$ cat src/rtl/spi_frame_receiver.sv
// rtl/spi_frame_receiver.sv - SPI slave frame receiver with synchronizers, framing FSM and show-ahead FIFO
module spi_frame_receiver #(
    parameter int DATA_W      = 9,
    parameter int FIFO_DEPTH  = 8,
    parameter int SYNC_STAGES = 2
) (
    input  logic                          clk,
    input  logic                          rst_n,
    input  logic                          sclk,
    input  logic                          cs,
    input  logic                          mosi,
    output logic [DATA_W-1:0]             rx_data,
    output logic                          rx_valid,
    input  logic                          rx_ready,
    output logic [$clog2(FIFO_DEPTH):0]   fifo_count,
    output logic                          overflow,
    output logic                          frame_error,
    input  logic                          clear_err
);

    localparam int AW = $clog2(FIFO_DEPTH);
    localparam int CW = $clog2(DATA_W + 1);

    typedef enum logic [1:0] {IDLE, SHIFT, WAIT_CS_HIGH} state_t;

    state_t                 r_state, w_state_nxt;
    logic [SYNC_STAGES-1:0] r_sclk_sync, r_cs_sync, r_mosi_sync;
    logic [SYNC_STAGES:0]   r_arm;
    logic                   r_sclk_prev, r_cs_prev;
    logic                   w_sclk_s, w_cs_s, w_mosi_s, w_rise, w_cs_fall;
    logic                   w_start, w_shift, w_last, w_ferr_set;
    logic [CW-1:0]          r_bit_cnt;
    logic [DATA_W-1:0]      r_shift;
    logic                   r_push;
    logic [DATA_W-1:0]      r_mem [FIFO_DEPTH];
    logic [AW-1:0]          r_wr_ptr, r_rd_ptr;
    logic [AW:0]            r_count;
    logic                   w_pop, w_full, w_wr, w_ovf_set;

    assign w_sclk_s = r_sclk_sync[SYNC_STAGES-1];
    assign w_cs_s   = r_cs_sync[SYNC_STAGES-1];
    assign w_mosi_s = r_mosi_sync[SYNC_STAGES-1];
    assign w_rise   = w_sclk_s & ~r_sclk_prev;
    // r_arm masks the reset value of the cs synchronizer so only a genuine post-reset falling edge starts a frame
    assign w_cs_fall = r_arm[SYNC_STAGES] & r_cs_prev & ~w_cs_s;

    always_ff @(posedge clk or negedge rst_n) begin
        if (!rst_n) begin
            r_sclk_sync <= '0;
            r_cs_sync   <= '1;
            r_mosi_sync <= '0;
            r_sclk_prev <= 1'b0;
            r_cs_prev   <= 1'b1;
            r_arm       <= '0;
        end else begin
            r_sclk_sync <= {r_sclk_sync[SYNC_STAGES-2:0], sclk};
            r_cs_sync   <= {r_cs_sync[SYNC_STAGES-2:0], cs};
            r_mosi_sync <= {r_mosi_sync[SYNC_STAGES-2:0], mosi};
            r_sclk_prev <= w_sclk_s;
            r_cs_prev   <= w_cs_s;
            r_arm       <= {r_arm[SYNC_STAGES-1:0], 1'b1};
        end
    end

    always_ff @(posedge clk or negedge rst_n) begin
        if (!rst_n) r_state <= IDLE;
        else        r_state <= w_state_nxt;
    end

    always_comb begin
        w_state_nxt = r_state;
        w_start     = 1'b0;
        w_shift     = 1'b0;
        w_last      = 1'b0;
        w_ferr_set  = 1'b0;
        case (r_state)
            IDLE: begin
                if (w_cs_fall) begin
                    w_state_nxt = SHIFT;
                    w_start     = 1'b1;
                end
            end
            SHIFT: begin
                if (w_cs_s) begin
                    w_state_nxt = IDLE;
                    w_ferr_set  = 1'b1;
                end else if (w_rise) begin
                    w_shift = 1'b1;
                    if (r_bit_cnt == CW'(DATA_W - 1)) begin
                        w_last      = 1'b1;
                        w_state_nxt = WAIT_CS_HIGH;
                    end
                end
            end
            WAIT_CS_HIGH: begin
                if (w_cs_s)      w_state_nxt = IDLE;
                else if (w_rise) w_ferr_set  = 1'b1;
            end
            default: w_state_nxt = IDLE;
        endcase
    end

    always_ff @(posedge clk or negedge rst_n) begin
        if (!rst_n) begin
            r_bit_cnt <= '0;
            r_shift   <= '0;
            r_push    <= 1'b0;
        end else begin
            r_push <= w_last;
            if (w_start) begin
                r_bit_cnt <= '0;
                r_shift   <= '0;
            end else if (w_shift) begin
                r_bit_cnt <= r_bit_cnt + CW'(1);
                r_shift   <= {r_shift[DATA_W-2:0], w_mosi_s};
            end
        end
    end

    assign w_pop      = rx_valid & rx_ready;
    assign w_full     = (r_count == (AW+1)'(FIFO_DEPTH));
    assign w_wr       = r_push & (~w_full | w_pop);
    assign w_ovf_set  = r_push & w_full & ~w_pop;
    assign fifo_count = r_count;
    assign rx_valid   = (r_count != '0);
    assign rx_data    = rx_valid ? r_mem[r_rd_ptr] : '0;

    always_ff @(posedge clk) begin
        if (w_wr) r_mem[r_wr_ptr] <= r_shift;
    end

    always_ff @(posedge clk or negedge rst_n) begin
        if (!rst_n) begin
            r_wr_ptr <= '0;
            r_rd_ptr <= '0;
            r_count  <= '0;
        end else begin
            if (w_wr)  r_wr_ptr <= r_wr_ptr + AW'(1);
            if (w_pop) r_rd_ptr <= r_rd_ptr + AW'(1);
            case ({w_wr, w_pop})
                2'b10:   r_count <= r_count + (AW+1)'(1);
                2'b01:   r_count <= r_count - (AW+1)'(1);
                default: r_count <= r_count;
            endcase
        end
    end

    // A set event in the same cycle wins over clear_err
    always_ff @(posedge clk or negedge rst_n) begin
        if (!rst_n) begin
            overflow    <= 1'b0;
            frame_error <= 1'b0;
        end else begin
            if (w_ovf_set)      overflow <= 1'b1;
            else if (clear_err) overflow <= 1'b0;
            if (w_ferr_set)     frame_error <= 1'b1;
            else if (clear_err) frame_error <= 1'b0;
        end
    end

endmodule

$ cat config.mk
export PLATFORM = asap7
export DESIGN_NAME = spi_frame_receiver
export DESIGN_NICKNAME = d
export VERILOG_FILES = /design/src/rtl/spi_frame_receiver.sv
export SDC_FILE = /design/constraint.sdc
export NUM_CORES = 1
export LEC_CHECK = 0
export ABC_CLOCK_PERIOD_IN_PS = 671
export BUFFER_PORTS_ARGS = -buffer_cell BUFx4_ASAP7_75t_R
export CAP_MARGIN = 20
export CORE_UTILIZATION = 60
export CORNER = WC
export DETAILED_ROUTE_END_ITERATION = 16
export PLACE_DENSITY = 0.84
export SETUP_SLACK_MARGIN = 15.0
export SLEW_MARGIN = 25
export SYNTH_ARGS = -nofsm -noshare
export SYNTH_HDL_FRONTEND = slang
export SYNTH_SLANG_ARGS = --single-unit
$ cat constraint.sdc
# times in ps, capacitances in fF
create_clock -name clk -period 671 [get_ports clk]
set_input_delay 134.2 -clock clk [delete_from_list [all_inputs] [get_ports clk]]
set_output_delay 134.2 -clock clk [all_outputs]
set_load 1 [all_outputs]
==> flow_summary.json <==
{
  "wirelength_um": 1400,
  "setup_tns_ps": 0,
  "critical_path_required_ps": 537,
  "fp.dieH_um": 13.6,
  "drtPass1Iterations": 3,
  "syn_area_um2": 81.3,
  "cap_violations": 0,
  "wire_per_inst_um": 2.01,
  "internal_power_uw": 253,
  "finalHoldViolCount": 0,
  "power.switching_uw": 133,
  "cp-end-kind": "output pin",
  "htree_levels": 3,
  "combPwrFrac_pct": 33.3,
  "fin_hold_ws_ps": 33.7,
  "drv_slew": 0,
  "ys_seq_area_share_pct": 44.0,
  "ant_nets": 0,
  "start_kind": "flip-flop",
  "cts_hold_buffers": 0,
  "area_delta_synth_final_pct": 3.64,
  "hp-class": "in2reg",
  "grt_pass1_vias": 4681,
  "syn_avg_cell_area_um2": 0.140,
  "setup_violations": 0,
  "grt_max_degree": 40,
  "dr.first_iter.drc_count": 81,
  "cts_buffers": 9,
  "worst-path-max-fanout": 12,
  "grt_pass1_wl_um": 2250,
  "num_vias": 5072,
  "skew_ps": 8.50,
  "ys_warn_count": 1,
  "seqPwrFrac_pct": 43.0,
  "hpwl_um": 1020,
  "grt-ovfl-total": 0,
  "status": "finished, final reports clean",
  "worst-setup-path-type": "reg2out",
  "timing.final.crit_period_ps": 627,
  "fin_crit_sh_pct": 93.4,
  "groute.usage.overall_pct": 9.66,
  "crit_arrival_ps": 493,
  "numPortBuffers": 22,
  "synthFlopType": "DFFHQNx1",
  "synth-xor-area-share_pct": 1.38,
  "syn_inst": 580,
  "clk_latency_ps": 103,
  "cts.clk_slew.worst_paths_ps": 52,
  "vdd_ir_drop_max_mv": 2.25,
  "swShare_pct": 34.4,
  "synthAdderAreaFrac_pct": 0.251,
  "final_common_cell": "DFFHQNx1",
  "postSynth.asyncResetShare_pct": 35.1,
  "floorplan.initialDensity_pct": 61.8,
  "via_per_inst": 7.30,
  "drc": 0,
  "yosys.cell_types.count": 39,
  "utilization_pct": 64.0,
  "cts_tree": "done",
  "drive_above_1_share_pct": 32.2,
  "core_um2": 132,
  "power_density_nw_per_um2": 4600,
  "rsz0062_at_grt": "no",
  "relSlewSlack_pct": 34.1,
  "yosys.area_share.simple_pct": 20.8,
  "clkPwrFrac_pct": 23.7,
  "power.leakage_nw": 1020,
  "antenna_cells": 0,
  "worst_pin_slew_ps": 211,
  "mostFrequentLayoutCells": "DFFHQNx1 (72), AND2x2 (58), AOI21x1 (56)",
  "cts-root-buf": "BUFx4",
  "clockBufferDepth": 2,
  "placementRows": 42,
  "fmaxAchievable_ghz": 1.60,
  "synth_comb_area_leader": "compound AO/OA/AOI/OAI gates",
  "fillers": 645,
  "clock-sinks": 111,
  "boundaryPins": 23,
  "die_x_um": 13.6,
  "layout.nets": 614,
  "synth_seq_cells": 111,
  "place_congestion": 0.564,
  "dieArea_um2": 186,
  "synth-compound-area-share_pct": 22.6
}
synthesized netlist by cell type (2+ instances only):
| library cell | n | area (µm²) |
|---|---|---|
| BUFx2 | 18 | 1.31 |
| BUFx3 | 14 | 1.22 |
| OR3x1 | 35 | 3.06 |
| BUFx12f | 2 | 0.525 |
| DFFHQNx1 | 72 | 21.0 |
| XOR2x2 | 3 | 0.481 |
| NAND2x1 | 30 | 2.62 |
| AND5x1 | 2 | 0.233 |
| AND4x2 | 2 | 0.233 |
| OR2x2 | 2 | 0.175 |
| AND3x1 | 33 | 2.89 |
| NOR2x1 | 6 | 0.525 |
| OAI21x1 | 8 | 0.933 |
| INVx1 | 51 | 2.23 |
| OA211x2 | 33 | 3.85 |
| AO21x1 | 25 | 2.19 |
| BUFx5 | 6 | 0.700 |
| XNOR2x2 | 4 | 0.642 |
| AOI22x1 | 9 | 1.31 |
| OA21x2 | 31 | 3.16 |
| AO221x1 | 2 | 0.292 |
| AND2x2 | 58 | 5.07 |
| NAND2x2 | 4 | 0.583 |
| BUFx6f | 16 | 2.33 |
| AOI21x1 | 56 | 6.53 |
| BUFx4f | 4 | 0.467 |
| NOR2x2 | 2 | 0.292 |
| DFFASRHQNx1 | 39 | 14.8 |
| OR4x1 | 3 | 0.306 |
through the flow:
stage / power [mW] / instance area [µm²] / std cells / setup WS (ps)
after floorplan: 0.278 / 83.0 / 619 / 141
after global placement: 0.296 / 81.9 / 674 / 126
after detailed placement: 0.297 / 81.9 / 674 / 122
after CTS: 0.385 / 84.0 / 691 / 31.2
after global routing: 0.400 / 84.3 / 695 / 17.5
final: 0.388 / 84.3 / 695 / 44.1
metal layers:
metal,vias up,GRT usage (%),wire [µm]
M1,1944,-,-
M2,2841,21.3,499
M3,262,20.7,749
M4,25,3.19,131
M5,0,1.65,19
M6,0,0,0
M7,-,0,0
worst max-delay path: stages, from the launching register on:
cell	delay [ps]
DFFASRHQNx1	147
AND4x2	88
INVx1	23
BUFx2	55
AND3x1	35
BUFx4	40
power groups by stage:
| stage | registers [mW] | logic, mW | clock network [mW] |
|---|---|---|---|
| floorplan | 0.159 | 0.119 | 0 |
| global placement | 0.175 | 0.121 | 0 |
| detailed placement | 0.175 | 0.122 | 0 |
| CTS | 0.168 | 0.125 | 0.0923 |
| global route | 0.168 | 0.135 | 0.0967 |
| finish | 0.167 | 0.129 | 0.0919 |
registers in the layout, summed over array words and instances, names as in the netlist:
signal and count:
r_arm 3, overflow 1, r_mem 72, r_rd_ptr 3
r_bit_cnt 4, r_mosi_sync 2, r_wr_ptr 3, r_state 2
r_push 1, r_cs_sync 2, r_sclk_sync 2, fifo_count 4
r_cs_prev 1, r_shift 9, r_sclk_prev 1, frame_error 1
final timing paths:
| check | from | to | slack, ps | depth (start not counted) |
|---|---|---|---|---|
| hold reg to reg | r_cs_sync[0] | r_cs_sync[1] | 68 | 1 |
| min in group asynchronous | rst_n | r_sclk_sync[0] | 49 | 1 |
| setup reg to reg | fifo_count[0] | fifo_count[1] | 124 | 8 |
| max in group asynchronous | rst_n | r_cs_prev | 541 | 1 |
| setup / recovery | fifo_count[0] | rx_data[1] | 44 | 5 |
| hold / removal | mosi | r_mosi_sync[0] | 34 | 1 |
kinds of logic after synthesis:
| kind of cell | Yosys count |
|---|---|
| DFF | 111 |
| and+or+nand+nor | 183 |
| buffers and inverters | 112 |
| AOI/OAI and AO/OA | 165 |
| xor gates and xnor gates | 7 |
| adders and majority gates | 1 |
| other | 1 |
repair_timing:
item / CTS / global route
setup buffers: 1 / 4
cloned: 0 / 0
hold endpoints to repair: 0 / 0
endpoints found under the setup margin: 9 / 8
gates resized for setup: 1 / 0
area by class of cell:
type	instances	area, µm²	share of cell area, %
clock buffers	10	1.36	1.61
clock inverters	6	0.671	0.796
inverters	52	2.30	2.73
multi-input cells	356	36.7	43.5
flip-flops and latches	111	35.8	42.4
well taps	84	2.45	2.91
tie cells	40	1.75	2.08
repair buffers	36	3.32	3.94
(Power assumes the default switching activity.)
